$ cat src/rtl/pwm_cfg_scheduler_pkg.sv
// rtl/pwm_cfg_scheduler_pkg.sv - shared constants, FSM encoding and command layout for the PWM config scheduler
// Package pwm_sched_pkg:
//   FUNC_CONFIG / FUNC_ENABLE : accepted packet function codes
//   sched_state_t             : scheduler FSM encoding
//   cmd_t                     : 88-bit queued command {func, pkt_data}
package pwm_sched_pkg;

   localparam logic [7:0] FUNC_CONFIG = 8'h01;
   localparam logic [7:0] FUNC_ENABLE = 8'h02;
   localparam int         CMD_W       = 88;

   typedef enum logic [2:0] {
      IDLE  = 3'd0,
      FETCH = 3'd1,
      STOP  = 3'd2,
      WAIT  = 3'd3,
      WRITE = 3'd4,
      ARM   = 3'd5
   } sched_state_t;

   // Field order mirrors pkt_data: rev_data1 (channel) is the most significant byte.
   typedef struct packed {
      logic [7:0]  func;
      logic [7:0]  ch;         // rev_data1
      logic [7:0]  ctrl;       // rev_data2
      logic [7:0]  duty;       // rev_data3
      logic [15:0] dessert;    // rev_data4..5
      logic [7:0]  pulse_num;  // rev_data6
      logic [31:0] pat;        // rev_data7..10
   } cmd_t;

endpackage

$ cat src/rtl/pwm_cfg_scheduler_if.sv
// rtl/pwm_cfg_scheduler_if.sv - packet input, channel-side and status signals of the PWM config scheduler
// Interface pwm_cfg_scheduler_if #(NUM_CH):
//   packet   : pack_done, func_reg[7:0], pkt_data[79:0]
//   channels : ch_busy[NUM_CH], ch_en[NUM_CH], cfg_we[NUM_CH], cfg_duty, cfg_dessert, cfg_pulse_num, cfg_pat
//   status   : cmd_full, drop_cnt[7:0], err_range, err_timeout, sched_busy
// Modports: slave = scheduler, master = decoder / channel array side.
interface pwm_cfg_scheduler_if #(
   parameter int NUM_CH = 4
);
   logic              pack_done;
   logic [7:0]        func_reg;
   logic [79:0]       pkt_data;
   logic [NUM_CH-1:0] ch_busy;
   logic [NUM_CH-1:0] ch_en;
   logic [NUM_CH-1:0] cfg_we;
   logic [7:0]        cfg_duty;
   logic [15:0]       cfg_dessert;
   logic [7:0]        cfg_pulse_num;
   logic [31:0]       cfg_pat;
   logic              cmd_full;
   logic [7:0]        drop_cnt;
   logic              err_range;
   logic              err_timeout;
   logic              sched_busy;

   modport slave (
      input  pack_done, func_reg, pkt_data, ch_busy,
      output ch_en, cfg_we, cfg_duty, cfg_dessert, cfg_pulse_num, cfg_pat,
             cmd_full, drop_cnt, err_range, err_timeout, sched_busy
   );

   modport master (
      output pack_done, func_reg, pkt_data, ch_busy,
      input  ch_en, cfg_we, cfg_duty, cfg_dessert, cfg_pulse_num, cfg_pat,
             cmd_full, drop_cnt, err_range, err_timeout, sched_busy
   );
endinterface

$ cat src/rtl/pwm_cmd_fifo.sv
// rtl/pwm_cmd_fifo.sv - synchronous command FIFO with registered read and drop-when-full push
// Ports:
//   clk_50M, rst_n         : clock, synchronous active-low reset
//   push, push_data[W]     : write request; ignored when full (full judged before any same-cycle pop)
//   pop, pop_data[W]       : read request; pop_data is registered and holds until the next pop
//   full, empty            : occupancy flags
module pwm_cmd_fifo #(
   parameter int DEPTH = 4,   // power of 2, at least 2
   parameter int W     = 88
) (
   input  logic         clk_50M,
   input  logic         rst_n,
   input  logic         push,
   input  logic [W-1:0] push_data,
   input  logic         pop,
   output logic [W-1:0] pop_data,
   output logic         full,
   output logic         empty
);
   localparam int PTR_W = $clog2(DEPTH);
   localparam int CNT_W = PTR_W + 1;

   logic [W-1:0]     mem [DEPTH];
   logic [PTR_W-1:0] wr_ptr, rd_ptr;
   logic [CNT_W-1:0] count;
   logic             do_push, do_pop;

   assign full    = (count == CNT_W'(DEPTH));
   assign empty   = (count == '0);
   assign do_push = push && !full;
   assign do_pop  = pop && !empty;

   always_ff @(posedge clk_50M) begin
      if (do_push) mem[wr_ptr] <= push_data;
   end

   always_ff @(posedge clk_50M) begin
      if (!rst_n) begin
         wr_ptr   <= '0;
         rd_ptr   <= '0;
         count    <= '0;
         pop_data <= '0;
      end else begin
         if (do_push) wr_ptr <= wr_ptr + PTR_W'(1);
         if (do_pop) begin
            pop_data <= mem[rd_ptr];
            rd_ptr   <= rd_ptr + PTR_W'(1);
         end
         case ({do_push, do_pop})
            2'b10:   count <= count + CNT_W'(1);
            2'b01:   count <= count - CNT_W'(1);
            default: count <= count;
         endcase
      end
   end
endmodule

$ cat src/rtl/pwm_cfg_scheduler.sv
// rtl/pwm_cfg_scheduler.sv - queues decoded PWM config packets and commits them only to stopped, idle channels
// Ports:
//   clk_50M, rst_n : clock, synchronous active-low reset
//   bus (slave)    : packet input, per-channel busy/enable/write strobe and cfg data, status flags
// Optional build macro PWM_SCHED_TIMEOUT_EN: bounds the busy wait to TIMEOUT_CYC cycles and
// reports a forced write on err_timeout; without it the wait is unbounded and err_timeout is 0.
module pwm_cfg_scheduler
   import pwm_sched_pkg::*;
#(
   parameter int NUM_CH      = 4,
   parameter int FIFO_DEPTH  = 4,
   parameter int TIMEOUT_CYC = 1024
) (
   input  logic clk_50M,
   input  logic rst_n,
   pwm_cfg_scheduler_if.slave bus
);
   localparam int CH_W = (NUM_CH > 1) ? $clog2(NUM_CH) : 1;

   sched_state_t      state, next_state;
   logic [CMD_W-1:0]  fifo_dout;
   cmd_t              cmd_q;
   logic              fifo_full, fifo_empty, fifo_pop;
   logic              code_ok, in_range, push_req;
   logic [CH_W-1:0]   ch_sel;
   logic [NUM_CH-1:0] ch_mask;
   logic              busy_sel, timeout_hit;

   logic [NUM_CH-1:0] ch_en_q, cfg_we_q;
   logic [7:0]        duty_q, pulse_num_q, drop_cnt_q;
   logic [15:0]       dessert_q;
   logic [31:0]       pat_q;
   logic              err_range_q;

   assign code_ok  = (bus.func_reg == FUNC_CONFIG) || (bus.func_reg == FUNC_ENABLE);
   assign in_range = int'(bus.pkt_data[79:72]) < NUM_CH;
   assign push_req = bus.pack_done && code_ok && in_range;

   pwm_cmd_fifo #(.DEPTH(FIFO_DEPTH), .W(CMD_W)) u_fifo (
      .clk_50M   (clk_50M),
      .rst_n     (rst_n),
      .push      (push_req),
      .push_data ({bus.func_reg, bus.pkt_data}),
      .pop       (fifo_pop),
      .pop_data  (fifo_dout),
      .full      (fifo_full),
      .empty     (fifo_empty)
   );

   // The FIFO's registered read port doubles as the holding register: it only
   // changes on a pop, and pops happen only in IDLE.
   assign cmd_q    = cmd_t'(fifo_dout);
   assign ch_sel   = cmd_q.ch[CH_W-1:0];
   assign ch_mask  = NUM_CH'(1) << ch_sel;
   assign busy_sel = bus.ch_busy[ch_sel];

   logic unused_cmd_bits;
   assign unused_cmd_bits = ^{cmd_q.ch[7:CH_W], cmd_q.ctrl[7:1]};

   always_ff @(posedge clk_50M) begin
      if (!rst_n) state <= IDLE;
      else        state <= next_state;
   end

   always_comb begin
      next_state = state;
      fifo_pop   = 1'b0;
      case (state)
         IDLE:  if (!fifo_empty) begin
                   fifo_pop   = 1'b1;
                   next_state = FETCH;
                end
         FETCH: next_state = (cmd_q.func == FUNC_ENABLE) ? ARM : STOP;
         STOP:  next_state = WAIT;
         WAIT:  if (!busy_sel || timeout_hit) next_state = WRITE;
         WRITE: next_state = ARM;
         ARM:   next_state = IDLE;
         default: next_state = IDLE;
      endcase
   end

`ifdef PWM_SCHED_TIMEOUT_EN
   localparam int TO_W = (TIMEOUT_CYC > 1) ? $clog2(TIMEOUT_CYC) : 1;
   logic [TO_W-1:0] wait_cnt;
   logic            err_timeout_q;

   assign timeout_hit = (wait_cnt == TO_W'(TIMEOUT_CYC - 1));

   always_ff @(posedge clk_50M) begin
      if (!rst_n || state != WAIT) wait_cnt <= '0;
      else                         wait_cnt <= wait_cnt + TO_W'(1);
   end

   always_ff @(posedge clk_50M) begin
      if (!rst_n)                                       err_timeout_q <= 1'b0;
      else if (state == WAIT && busy_sel && timeout_hit) err_timeout_q <= 1'b1;
   end

   assign bus.err_timeout = err_timeout_q;
`else
   assign timeout_hit     = 1'b0;
   assign bus.err_timeout = 1'b0;
`endif

   always_ff @(posedge clk_50M) begin
      if (!rst_n) begin
         ch_en_q     <= '0;
         cfg_we_q    <= '0;
         duty_q      <= '0;
         dessert_q   <= '0;
         pulse_num_q <= '0;
         pat_q       <= '0;
         drop_cnt_q  <= '0;
         err_range_q <= 1'b0;
      end else begin
         // Strobe and data are registered on entry to WRITE, so both are visible
         // in the WRITE cycle; the data then holds until the next commit.
         cfg_we_q <= '0;
         if (next_state == WRITE) begin
            cfg_we_q    <= ch_mask;
            duty_q      <= cmd_q.duty;
            dessert_q   <= cmd_q.dessert;
            pulse_num_q <= cmd_q.pulse_num;
            pat_q       <= cmd_q.pat;
         end

         // A CONFIG re-arm lands on the same edge that closes the write strobe,
         // so the channel restarts the cycle right after its parameters commit.
         case (state)
            STOP:  ch_en_q[ch_sel] <= 1'b0;
            WRITE: ch_en_q[ch_sel] <= cmd_q.ctrl[0];
            ARM:   if (cmd_q.func == FUNC_ENABLE) ch_en_q[ch_sel] <= cmd_q.ctrl[0];
            default: ;
         endcase

         if (bus.pack_done && code_ok && !in_range) err_range_q <= 1'b1;
         if (push_req && fifo_full && drop_cnt_q != 8'hFF) drop_cnt_q <= drop_cnt_q + 8'd1;
      end
   end

   assign bus.ch_en         = ch_en_q;
   assign bus.cfg_we        = cfg_we_q;
   assign bus.cfg_duty      = duty_q;
   assign bus.cfg_dessert   = dessert_q;
   assign bus.cfg_pulse_num = pulse_num_q;
   assign bus.cfg_pat       = pat_q;
   assign bus.cmd_full      = fifo_full;
   assign bus.drop_cnt      = drop_cnt_q;
   assign bus.err_range     = err_range_q;
   assign bus.sched_busy    = (state != IDLE) || !fifo_empty;
endmodule

$ cat src/flat_wrapper.sv
// flat-port wrapper written by rule: the top's interface ports become plain ports
module pwm_cfg_scheduler_flat import pwm_sched_pkg::*;
#(
   parameter int NUM_CH      = 4,
   parameter int FIFO_DEPTH  = 4,
   parameter int TIMEOUT_CYC = 1024
)
  (clk_50M, rst_n, bus_pack_done, bus_func_reg, bus_pkt_data, bus_ch_busy, bus_ch_en, bus_cfg_we, bus_cfg_duty, bus_cfg_dessert, bus_cfg_pulse_num, bus_cfg_pat, bus_cmd_full, bus_drop_cnt, bus_err_range, bus_err_timeout, bus_sched_busy);
  pwm_cfg_scheduler_if #(.NUM_CH(NUM_CH)) bus_i ();
  input  logic clk_50M;
  input  logic rst_n;
  input wire logic [$bits(bus_i.pack_done)-1:0] bus_pack_done;
  input wire logic [$bits(bus_i.func_reg)-1:0] bus_func_reg;
  input wire logic [$bits(bus_i.pkt_data)-1:0] bus_pkt_data;
  input wire logic [$bits(bus_i.ch_busy)-1:0] bus_ch_busy;
  output wire logic [$bits(bus_i.ch_en)-1:0] bus_ch_en;
  output wire logic [$bits(bus_i.cfg_we)-1:0] bus_cfg_we;
  output wire logic [$bits(bus_i.cfg_duty)-1:0] bus_cfg_duty;
  output wire logic [$bits(bus_i.cfg_dessert)-1:0] bus_cfg_dessert;
  output wire logic [$bits(bus_i.cfg_pulse_num)-1:0] bus_cfg_pulse_num;
  output wire logic [$bits(bus_i.cfg_pat)-1:0] bus_cfg_pat;
  output wire logic [$bits(bus_i.cmd_full)-1:0] bus_cmd_full;
  output wire logic [$bits(bus_i.drop_cnt)-1:0] bus_drop_cnt;
  output wire logic [$bits(bus_i.err_range)-1:0] bus_err_range;
  output wire logic [$bits(bus_i.err_timeout)-1:0] bus_err_timeout;
  output wire logic [$bits(bus_i.sched_busy)-1:0] bus_sched_busy;
  assign bus_i.pack_done = bus_pack_done;
  assign bus_i.func_reg = bus_func_reg;
  assign bus_i.pkt_data = bus_pkt_data;
  assign bus_i.ch_busy = bus_ch_busy;
  assign bus_ch_en = bus_i.ch_en;
  assign bus_cfg_we = bus_i.cfg_we;
  assign bus_cfg_duty = bus_i.cfg_duty;
  assign bus_cfg_dessert = bus_i.cfg_dessert;
  assign bus_cfg_pulse_num = bus_i.cfg_pulse_num;
  assign bus_cfg_pat = bus_i.cfg_pat;
  assign bus_cmd_full = bus_i.cmd_full;
  assign bus_drop_cnt = bus_i.drop_cnt;
  assign bus_err_range = bus_i.err_range;
  assign bus_err_timeout = bus_i.err_timeout;
  assign bus_sched_busy = bus_i.sched_busy;
  pwm_cfg_scheduler #(.NUM_CH(NUM_CH), .FIFO_DEPTH(FIFO_DEPTH), .TIMEOUT_CYC(TIMEOUT_CYC)) u_core (.clk_50M(clk_50M), .rst_n(rst_n), .bus(bus_i));
endmodule
$ cat config.mk
export PLATFORM = asap7
export DESIGN_NAME = pwm_cfg_scheduler_flat
export DESIGN_NICKNAME = d
export VERILOG_FILES = /design/src/rtl/pwm_cfg_scheduler_pkg.sv /design/src/rtl/pwm_cfg_scheduler_if.sv /design/src/rtl/pwm_cmd_fifo.sv /design/src/rtl/pwm_cfg_scheduler.sv /design/src/flat_wrapper.sv
export SDC_FILE = /design/constraint.sdc
export NUM_CORES = 1
export LEC_CHECK = 0
export BUFFER_PORTS_ARGS = -buffer_cell BUFx2_ASAP7_75t_R
export CORE_MARGIN = 1
export CORE_UTILIZATION = 55
export CORNER = WC
export CTS_CLUSTER_SIZE = 30
export DETAILED_ROUTE_END_ITERATION = 10
export MAX_ROUTING_LAYER = M5
export PLACE_DENSITY = 0.79
export SYNTH_ARGS = -nofsm -noshare
export SYNTH_HDL_FRONTEND = slang
export SYNTH_HIERARCHICAL = 1
export SYNTH_MINIMUM_KEEP_SIZE = 0
export SYNTH_SLANG_ARGS = --single-unit
$ cat constraint.sdc
# times in ps, capacitances in fF
create_clock -name clk_50M -period 730 [get_ports clk_50M]
set_input_delay 146 -clock clk_50M [delete_from_list [all_inputs] [get_ports clk_50M]]
set_output_delay 146 -clock clk_50M [all_outputs]
set_load 5 [all_outputs]
$ cat asap7_excerpts/config.mk
# From asap7/config.mk (excerpt)
# A value set with ?= is a default, which the design's own settings replace.
export DONT_USE_CELLS          = *x1p*_ASAP7* *xp*_ASAP7*
export DONT_USE_CELLS          += SDF* ICG*
export PLACE_DENSITY ?= 0.60
export MIN_ROUTING_LAYER       ?= M2
export MIN_CLK_ROUTING_LAYER   ?= M4
export MAX_ROUTING_LAYER       ?= M7
$ cat asap7_excerpts/tech.lef
# From asap7/lef/asap7_tech_1x_201209.lef (excerpt)
LAYER M2
  TYPE ROUTING ;
  DIRECTION HORIZONTAL ;
  WIDTH 0.018 ;
  PITCH 0.045 0.036 ;
END M2
LAYER M3
  TYPE ROUTING ;
  DIRECTION VERTICAL ;
  PITCH 0.036 ;
  WIDTH 0.018 ;
END M3
LAYER M4
  TYPE ROUTING ;
  DIRECTION HORIZONTAL ;
  PITCH 0.048 ;
  WIDTH 0.024 ;
END M4
LAYER M5
  TYPE ROUTING ;
  DIRECTION VERTICAL ;
  PITCH 0.048 ;
  WIDTH 0.024 ;
END M5
LAYER M6
  TYPE ROUTING ;
  DIRECTION HORIZONTAL ;
  PITCH 0.064 ;
  WIDTH 0.032 ;
END M6
LAYER M7
  TYPE ROUTING ;
  DIRECTION VERTICAL ;
  PITCH 0.064 ;
  WIDTH 0.032 ;
  TYPE ROUTING ;
  DIRECTION VERTICAL ;
END M7
# From asap7/lef/asap7sc7p5t_28_R_1x_220121a.lef (excerpt)
SITE asap7sc7p5t
  CLASS CORE ;
  SIZE 0.054 BY 0.270 ;
END asap7sc7p5t
$ cat asap7_excerpts/setRC.tcl
# From asap7/setRC.tcl (excerpt)
# Resistance in kohm and capacitance in fF, per um of wire. Final timing uses extracted values instead.
set_layer_rc -layer M2 -resistance 4.62311E-02 -capacitance 1.84542E-01
set_layer_rc -layer M3 -resistance 3.63251E-02 -capacitance 1.53955E-01
set_layer_rc -layer M4 -resistance 2.03083E-02 -capacitance 1.89434E-01
set_layer_rc -layer M5 -resistance 1.93005E-02 -capacitance 1.71593E-01
set_layer_rc -layer M6 -resistance 1.18619E-02 -capacitance 1.76146E-01
set_layer_rc -layer M7 -resistance 1.25311E-02 -capacitance 1.47030E-01
set_wire_rc -signal -resistance 3.23151E-02 -capacitance 1.73323E-01
set_wire_rc -clock -resistance 5.13971E-02 -capacitance 1.44549E-01
$ cat asap7_excerpts/cells.lib
/* Parts of the Liberty data used for synthesis and timing (excerpt, values as in the source). It
   holds, for a selection of cell families, the type with the most total area after synthesis (run
   1). Some cells of the worst setup path after synthesis (run 1) are included. Some of that path's
   arcs have their delay table, with only the index points near the path's slews and loads. All
   files have the units and conditions of the first. Other cells, attributes and tables are omitted.
   */
/* asap7/lib/NLDM/asap7sc7p5t_AO_RVT_SS_nldm_211120.lib.gz */
library (asap7sc7p5t_AO_RVT_SS_nldm_211120) {
  delay_model : table_lookup;
  capacitive_load_unit (1,ff);
  leakage_power_unit : "1pW";
  time_unit : "1ps";
  voltage_unit : "1V";
  nom_temperature : 100;
  nom_voltage : 0.63;
  operating_conditions (PVT_0P63V_100C) {
    process : 1;
    temperature : 100;
    voltage : 0.63;
  }
  cell (AO21x1_ASAP7_75t_R) {
    area : 0.08748;
    leakage_power () {
      value : 1595.57;
    }
    pin (Y) {
      direction : output;
      function : "(A1 * A2) + (B)";
    }
    pin (A1) {
      direction : input;
      capacitance : 0.514506;
    }
    pin (A2) {
      direction : input;
      capacitance : 0.528252;
    }
    pin (B) {
      direction : input;
      capacitance : 0.529141;
    }
  }
}
/* asap7/lib/NLDM/asap7sc7p5t_INVBUF_RVT_SS_nldm_220122.lib.gz */
library (asap7sc7p5t_INVBUF_RVT_SS_nldm_211120) {
  lu_table_template (delay_template_7x7_x1) {
    variable_1 : input_net_transition;
    variable_2 : total_output_net_capacitance;
  }
  cell (BUFx3_ASAP7_75t_R) {
    area : 0.08748;
    pin (Y) {
      direction : output;
      function : "A";
      timing () {
        related_pin : "A";
        timing_sense : positive_unate;
        timing_type : combinational;
        cell_rise (delay_template_7x7_x1) {
          index_1 ("10, 20, 40");
          index_2 ("2.88, 5.76");
          values ( \
            "27.1437, 33.8478", \
            "30.8771, 37.5719", \
            "37.6256, 44.2903" \
          );
        }
      }
    }
    pin (A) {
      direction : input;
      capacitance : 0.587707;
    }
  }
  cell (INVx1_ASAP7_75t_R) {
    area : 0.04374;
    leakage_power () {
      value : 707.158;
    }
    pin (Y) {
      direction : output;
      function : "!A";
    }
    pin (A) {
      direction : input;
      capacitance : 0.578766;
    }
  }
}
/* asap7/lib/NLDM/asap7sc7p5t_OA_RVT_SS_nldm_211120.lib.gz */
library (asap7sc7p5t_OA_RVT_SS_nldm_211120) {
  lu_table_template (delay_template_7x7_x1) {
    variable_1 : input_net_transition;
    variable_2 : total_output_net_capacitance;
  }
  cell (OA211x2_ASAP7_75t_R) {
    area : 0.11664;
    leakage_power () {
      value : 2244.72;
    }
    pin (Y) {
      direction : output;
      function : "(A1 * B * C) + (A2 * B * C)";
    }
    pin (A1) {
      direction : input;
      capacitance : 0.452518;
    }
    pin (A2) {
      direction : input;
      capacitance : 0.481403;
    }
    pin (B) {
      direction : input;
      capacitance : 0.364942;
    }
    pin (C) {
      direction : input;
      capacitance : 0.375156;
    }
  }
  cell (OA21x2_ASAP7_75t_R) {
    area : 0.10206;
    pin (Y) {
      direction : output;
      function : "(A1 * B) + (A2 * B)";
      timing () {
        related_pin : "A1";
        timing_sense : positive_unate;
        timing_type : combinational;
        cell_rise (delay_template_7x7_x1) {
          index_1 ("10, 20, 40");
          index_2 ("1.44, 2.88");
          values ( \
            "31.7284, 37.5386", \
            "35.1807, 40.9632", \
            "41.7221, 47.4843" \
          );
        }
      }
    }
    pin (A1) {
      direction : input;
      capacitance : 0.513005;
    }
    pin (A2) {
      direction : input;
      capacitance : 0.542924;
    }
    pin (B) {
      direction : input;
      capacitance : 0.531608;
    }
  }
}
/* asap7/lib/NLDM/asap7sc7p5t_SEQ_RVT_SS_nldm_220123.lib */
library (asap7sc7p5t_SEQ_RVT_SS_nldm_220123) {
  cell (DFFHQNx1_ASAP7_75t_R) {
    area : 0.2916;
    leakage_power () {
      value : 3148.24;
    }
    pin (QN) {
      direction : output;
      function : "IQN";
    }
    pin (CLK) {
      direction : input;
      capacitance : 0.446638;
    }
    pin (D) {
      direction : input;
      capacitance : 0.524726;
    }
    ff (IQN,IQNN) {
      clocked_on : "CLK";
      next_state : "!D";
    }
  }
}
/* asap7/lib/NLDM/asap7sc7p5t_SIMPLE_RVT_SS_nldm_211120.lib.gz */
library (asap7sc7p5t_SIMPLE_RVT_SS_nldm_211120) {
  lu_table_template (delay_template_7x7_x1) {
    variable_1 : input_net_transition;
    variable_2 : total_output_net_capacitance;
  }
  cell (AND2x4_ASAP7_75t_R) {
    area : 0.1458;
    pin (Y) {
      direction : output;
      function : "(A * B)";
      timing () {
        related_pin : "B";
        timing_sense : positive_unate;
        timing_type : combinational;
        cell_rise (delay_template_7x7_x1) {
          index_1 ("20, 40");
          index_2 ("2.88, 5.76, 11.52");
          values ( \
            "31.7077, 37.3114, 47.2811", \
            "37.8685, 43.4613, 53.421" \
          );
        }
      }
    }
    pin (A) {
      direction : input;
      capacitance : 0.952813;
    }
    pin (B) {
      direction : input;
      capacitance : 0.914873;
    }
  }
  cell (OR5x1_ASAP7_75t_R) {
    area : 0.11664;
    pin (Y) {
      direction : output;
      function : "(A) + (B) + (C) + (D) + (E)";
      timing () {
        related_pin : "E";
        timing_sense : positive_unate;
        timing_type : combinational;
        cell_fall (delay_template_7x7_x1) {
          index_1 ("10, 20");
          index_2 ("2.88, 5.76");
          values ( \
            "90.0949, 108.141", \
            "91.9709, 110.042" \
          );
        }
      }
    }
    pin (A) {
      direction : input;
      capacitance : 0.483058;
    }
    pin (B) {
      direction : input;
      capacitance : 0.434739;
    }
    pin (C) {
      direction : input;
      capacitance : 0.433194;
    }
    pin (D) {
      direction : input;
      capacitance : 0.434474;
    }
    pin (E) {
      direction : input;
      capacitance : 0.47167;
    }
  }
}
### Use of the excerpt's cells after synthesis (run 1)

Instances and area
* DFFHQNx1: count 531, total area 154.840 µm²
* OA211x2: count 277, total area 32.309 µm²
* AO21x1: count 357, total area 31.230 µm²
* INVx1: count 451, total area 19.727 µm²
* OA21x2: count 136, total area 13.880 µm²
* BUFx3: count 102, total area 8.923 µm²
* AND2x4: count 2, total area 0.292 µm²
* OR5x1: count 2, total area 0.233 µm²
* other types (24): count 927, total area 86.809 µm²
* all cells: count 2785, total area 348.243 µm²

### Worst setup path after synthesis (run 1), arc by arc

OpenSTA, ideal clock, no wires.

* path type: input -> register
* input arrival: 146.0 ps

Arc by arc
* OR4x1: pins D->Y, edges fall->fall, input transition 0.0 ps, load 0.47 fF, arc delay 53.7 ps, arrival at the output 199.7 ps
* OR5x1: pins E->Y, edges fall->fall, input transition 19.7 ps, load 3.07 fF, arc delay 93.1 ps, arrival at the output 292.8 ps
* OR2x2: pins A->Y, edges fall->fall, input transition 50.8 ps, load 0.58 fF, arc delay 43.2 ps, arrival at the output 336.0 ps
* INVx1: pins A->Y, edges fall->rise, input transition 14.1 ps, load 3.42 fF, arc delay 30.6 ps, arrival at the output 366.6 ps
* OA211x2: pins B->Y, edges rise->rise, input transition 52.3 ps, load 0.59 fF, arc delay 46.9 ps, arrival at the output 413.6 ps
* BUFx3: pins A->Y, edges rise->rise, input transition 17.8 ps, load 5.05 fF, arc delay 35.1 ps, arrival at the output 448.7 ps
* AND2x4: pins B->Y, edges rise->rise, input transition 30.1 ps, load 4.13 fF, arc delay 37.3 ps, arrival at the output 485.9 ps
* BUFx3: pins A->Y, edges rise->rise, input transition 23.0 ps, load 5.34 fF, arc delay 37.6 ps, arrival at the output 523.5 ps
* BUFx3: pins A->Y, edges rise->rise, input transition 31.5 ps, load 5.26 fF, arc delay 40.3 ps, arrival at the output 563.8 ps
* OA21x2: pins A1->Y, edges rise->rise, input transition 31.3 ps, load 0.52 fF, arc delay 35.2 ps, arrival at the output 599.0 ps

* arrival time: 599.0 ps
* required time: 701.7 ps
* setup slack: 102.7 ps

==> results of run 1 <==
## power breakdown
part	switching [mW]	total, mW	internal (mW)
combinational	0.0189	0.0386	0.0169
clock	0.204	0.443	0.239
sequential	0.00186	0.602	0.599
total	0.225	1.08	0.854
## cell type report
type | count | area, sq um
Clock buffer | 42 | 10.6
Tie cell | 1 | 0.0437
Multi-Input combinational cell | 1309 | 127
Tap cell | 174 | 5.07
Sequential cell | 466 | 136
Timing Repair Buffer | 220 | 17.8
Fill cell | 2741 | 239
Inverter | 401 | 17.6
Clock inverter | 5 | 0.714
## metal layers
metal / up-vias / wire length, um / global-route usage [%]
M1: 7873 / - / -
M2: 10400 / 2230 / 24.2
M3: 1121 / 2870 / 21.8
M4: 146 / 611 / 2.23
M5: 0 / 206 / 2.70
M6: 0 / 0 / -
M7: - / 0 / -
## registers in the layout (all words and copies together) (netlist names)
name / cells
u_core/u_fifo/mem: 300
u_core/u_fifo/pop_data: 75
u_core/bus.cfg_pat: 32
u_core/bus.cfg_dessert: 16
u_core/bus.cfg_duty: 8
u_core/bus.cfg_pulse_num: 8
u_core/bus.drop_cnt: 8
u_core/bus.cfg_we: 4
u_core/bus.ch_en: 4
u_core/state: 3
u_core/u_fifo/count: 3
u_core/u_fifo/rd_ptr: 2
u_core/u_fifo/wr_ptr: 2
u_core/bus.err_range: 1
## worst paths after layout
kind	startpoint	end	slack, ps	depth (start not counted)
max	u_core/u_fifo/count[0]	u_core/u_fifo/pop_data[25]	118	8
min reg2reg	u_core/bus.drop_cnt[7]	u_core/bus.drop_cnt[7]	85	1
min	bus_pkt_data[17]	u_core/u_fifo/mem[1][17]	41	2
max reg2reg	u_core/u_fifo/count[0]	u_core/u_fifo/pop_data[25]	118	8
## per-stage QoR
step / utilization [%] / instances / setup slack, ps / power [mW]
CTS: 56.9 / 2618 / 132 / 1.09
finish: 56.9 / 2618 / 118 / 1.08
detailed placement: 54.8 / 2571 / 65.5 / 0.661
floorplan: - / 2473 / 107 / 0.648
global placement: 54.8 / 2571 / 73.9 / 0.660
global route: 56.9 / 2618 / 105 / 1.10
## critical path: cells and delay by family, from the launching register on
family / cells / cell delay [ps]
AND/OR/NAND/NOR: 4 / 255
buffers and inverters: 3 / 149
flip-flops: 1 / 113
AO/OA/AOI/OAI: 1 / 58
==> metrics.cfg, run 1 <==
[run_status]
status = finished clean

[logic_synthesis]
syn_area_sq_um = 308
ys_warn_count = 34
syn_nets = 2568
syn_avg_cell_area_sq_um = 0.125
syn_inst = 2473

[detailed_routing]
first_pass_iters = 4
wl_um = 5920
drcViolationCount = 0
wl_per_cell_um = 2.26
route.antenna.remaining_nets = 0
vias_per_cell = 7.47
drtIter0Drc = 473
num_vias = 19500

[critical_path]
critPathMaxFanout = 36
worst_ep_required_time_ps = 854
critical-path-max-stage-delay_ps = 113
cp_slowest_cell = DFFHQNx1
crit_chain = AND3x1 -> INVx1 -> AND4x1 -> INVx1 -> OR2x2 -> BUFx3 -> OR3x1 -> OA211x2
cp-start-kind = register
cp-end-kind = register
crit_arrival_ps = 735
cp_common_cell = INVx1
worst-setup-path-type = reg -> reg

[clocking]
cts.sink_count = 466
clock_latency_ps = 141
cts_resized = 0
ctsHoldBuffers = 0
clockBufferDepth = 3
h-tree-depth = 1
clkSlewWorstSetupHoldPaths_ps = 26
ctsRootBufferMaster = BUFx8
numCtsBuffers = 26
cts_tree = built
cts_setup_buffers = 0

[die]
io_pins = 179
start_util_pct = 55.6
die_h_um = 25.7
core_area_sq_um = 554
dieArea_sq_um = 659
dieWidth_um = 25.7
num_rows = 87

[sta]
whs_ps = 41.2
rsz0062_at_grt = false
layout_min_cycle_time_ps = 612
finalSetupTns_ps = 0
slew_headroom_pct = 17.7
min_period_over_period_pct = 83.8
hold_violations = 0
slew_violations = 0
worst_slew_pin_slew_ps = 263
setup_viol = 0
max_freq_mhz = 1630
skew_ps = 16.7

[global_route]
grt_pass1_wl_um = 9220
grt_max_degree = 92
grt_usage_pct = 13.7
overflow = 0
grt_pass1_vias = 18300

[placement]
gp_congestion = 0.600
portBuffers = 170
placed_cell_area_sq_um = 304
dp_hpwl_um = 3690

[finish]
nets = 2520
mostFrequentLayoutCell = DFFHQNx1
syn_to_final_growth_pct = 2.32
fin_area_sq_um = 315
drive_gt1_share_pct = 27.7
n_antenna_cell = 0
layout_common_cells = 463 x DFFHQNx1, 398 x INVx1, 305 x AO21x1

[min_path]
min_path_type = in -> reg

[power_and_ir_drop]
p_per_area_nw_per_um2 = 3440
peakVddDrop_mv = 1.78
p_leak_nw = 4360

[run]
maxCapViolCount = 0

Note: power is estimated with default switching activity, not from simulation.
==> inputs of run 2 (changes only) <==
- ABC_AREA: not set -> 1
- PLACE_DENSITY: 0.79 -> 0.82
- clock period: 730 -> 540 ps (I/O delays scaled with it)
==> run 2 against run 1 <==
Sequential power increased by 34%. Via count rose by 2.2%. Largest cell class is now multi-input gates. Global-route usage rose by 0.34 points. Critical path type is now reg -> out. First-iteration DRC count shrank 21%. Critical endpoint is now bus_sched_busy. Utilization grew 3.2 points. Critical path depth fell by 3.
==> metrics.cfg, run 2 <==
[run_status]
status = finished clean

[power_and_ir_drop]
seq_power_share_pct = 54.9
total_power_mw = 1.47
power_frac_comb_pct = 2.6
peakVddDrop_mv = 2.59
p_leak_nw = 4650
switching_power_uw = 297
p_per_area_nw_per_um2 = 4410
switching_share_pct = 20.2
p_int_mw = 1.17
clkPwrFrac_pct = 42.5

[die]
num_rows = 87
die_h_um = 25.6
dieArea_sq_um = 657
dieWidth_um = 25.6
io_pins = 179
start_util_pct = 55.4
core_area_sq_um = 554

[global_route]
grt_use_m4_pct = 2.43
grt_max_degree = 78
overflow = 0
grt.m3_usage_pct = 22.4
grt_pass1_wl_um = 9290
grt_usage_pct = 14.0
top_usage_layer = M2
grtUsagem2_pct = 25.1
grt_pass1_vias = 18800

[critical_path]
crit_arrival_ps = 415
crit_chain = INVx1 -> NOR2x1 -> INVx1 -> OR4x1 -> BUFx2
cp_common_cell = INVx1
worst-setup-path-type = reg -> out
cp-start-kind = register
r2r_cells = 9
critPathMaxFanout = 3
worst_ep_required_time_ps = 432
critical-path-max-stage-delay_ps = 95
cp-end-kind = output port
cp_slowest_cell = DFFHQNx1
r2r_start = u_core/u_fifo/count[2]
r2r_setup_slack_ps = 24
reg2reg_to = u_core/u_fifo/pop_data[34]

[min_path]
hold_start = bus_pkt_data[62]
min_path_type = in -> reg
hold_depth = 2
worstHoldEndpoint = u_core/u_fifo/mem[1][62]

[detailed_routing]
num_vias = 20000
first_pass_iters = 4
route.antenna.remaining_nets = 0
drcViolationCount = 0
vias_per_cell = 7.27
drtIter0Drc = 375
wl_per_cell_um = 2.16
wl_um = 5930

[finish]
largest_register_ffs = 300
layout_common_cells = 555 x AO21x1, 464 x DFFHQNx1, 356 x NOR2x1
syn_to_final_growth_pct = 8.44
fin_util_pct = 60.1
nFillCells = 2733
largest-register = u_core/u_fifo/mem
n_antenna_cell = 0
drive_gt1_share_pct = 18.8
mostFrequentLayoutCell = AO21x1
nets = 2649

[sta]
worst_slew_pin_slew_ps = 222
hold_violations = 0
layout_min_cycle_time_ps = 523
whs_ps = 6.05
setup_viol = 0
slew_violations = 0
rsz0062_at_grt = false
slew_headroom_pct = 30.6
max_freq_mhz = 1910
skew_ps = 16.7
min_period_over_period_pct = 96.9

[clocking]
numCtsBuffers = 26
cts.sink_count = 466
clkSlewWorstSetupHoldPaths_ps = 25
h-tree-depth = 1
cts_tree = built
clockBufferDepth = 3
clock_latency_ps = 140
ctsRootBufferMaster = BUFx8
cts_resized = 0

[placement]
dp_hpwl_um = 4010
portBuffers = 170
gp_congestion = 0.619

[logic_synthesis]
syn_inst = 2425
syn_area_sq_um = 307
syn_avg_cell_area_sq_um = 0.127
ys_warn_count = 34
syn_nets = 2520

[run]
maxCapViolCount = 0

==> run 2: stage by stage <==
step	area (sq um)	setup TNS [ps]	std cells	worst slack (ps)
global placement	320	-64.5	2683	-6.32
global route	333	0	2748	1.66
finish	333	0	2748	17.0
floorplan	307	0	2425	27.2
detailed placement	320	-257	2683	-13.6
CTS	332	0	2736	13.5
==> run 2: how the worst max path moves through the flow <==
stage	start	slack (ps)	to	cells past startpoint
2_1_floorplan	bus_func_reg[1]	27	u_core/u_fifo/mem[0][10]	8
3_3_place_gp	bus_func_reg[0]	-6	u_core/u_fifo/mem[2][21]	10
3_5_place_dp	bus_func_reg[0]	-14	u_core/u_fifo/mem[2][19]	10
4_1_cts	u_core/u_fifo/count[2]	14	bus_sched_busy	5
5_1_grt	u_core/u_fifo/count[2]	2	bus_sched_busy	5
6_report	u_core/u_fifo/count[2]	17	bus_sched_busy	5
==> run 2: area by class of cell <==
| cell class | instances | area (sq um) | area share [%] |
|---|---|---|---|
| sequential | 466 | 136 | 40.8 |
| clock buffer | 43 | 11.4 | 3.41 |
| tap | 174 | 5.07 | 1.52 |
| tie | 1 | 0.0437 | 0.0131 |
| inverter | 268 | 12.0 | 3.60 |
| clock inverter | 5 | 0.394 | 0.118 |
| multi-input combinational | 1497 | 143 | 42.9 |
| timing repair buffer | 294 | 25.5 | 7.65 |
==> run 2: power by group through the flow <==
stage          sequential, mW  clock [mW]  combinational (mW)
2_1_floorplan           0.834           0              0.0172
3_3_place_gp            0.834           0              0.0357
3_5_place_dp            0.834           0              0.0361
4_1_cts                 0.807       0.626              0.0367
5_1_grt                 0.806       0.650              0.0398
6_report                0.807       0.623              0.0380
==> run 2: critical path, delay by kind of cell, from the launching register on <==
kind                   cells  cell delay (ps)
AND/OR/NAND/NOR            2               86
flip-flops                 1               95
buffers and inverters      3               93
==> run 2: timing repair <==
action / in CTS / in global routing
setup buffers: 0 / 0
endpoints found under the hold margin: 15 / 23
hold buffers: 5 / 12
==> run 2: layer usage <==
| metal | routed length [um] | part of all wire (%) |
|---|---|---|
| M7 | 0 | 0 |
| M6 | 0 | 0 |
| M5 | 186 | 3.1 |
| M4 | 556 | 9.4 |
| M3 | 2890 | 49 |
| M2 | 2290 | 39 |
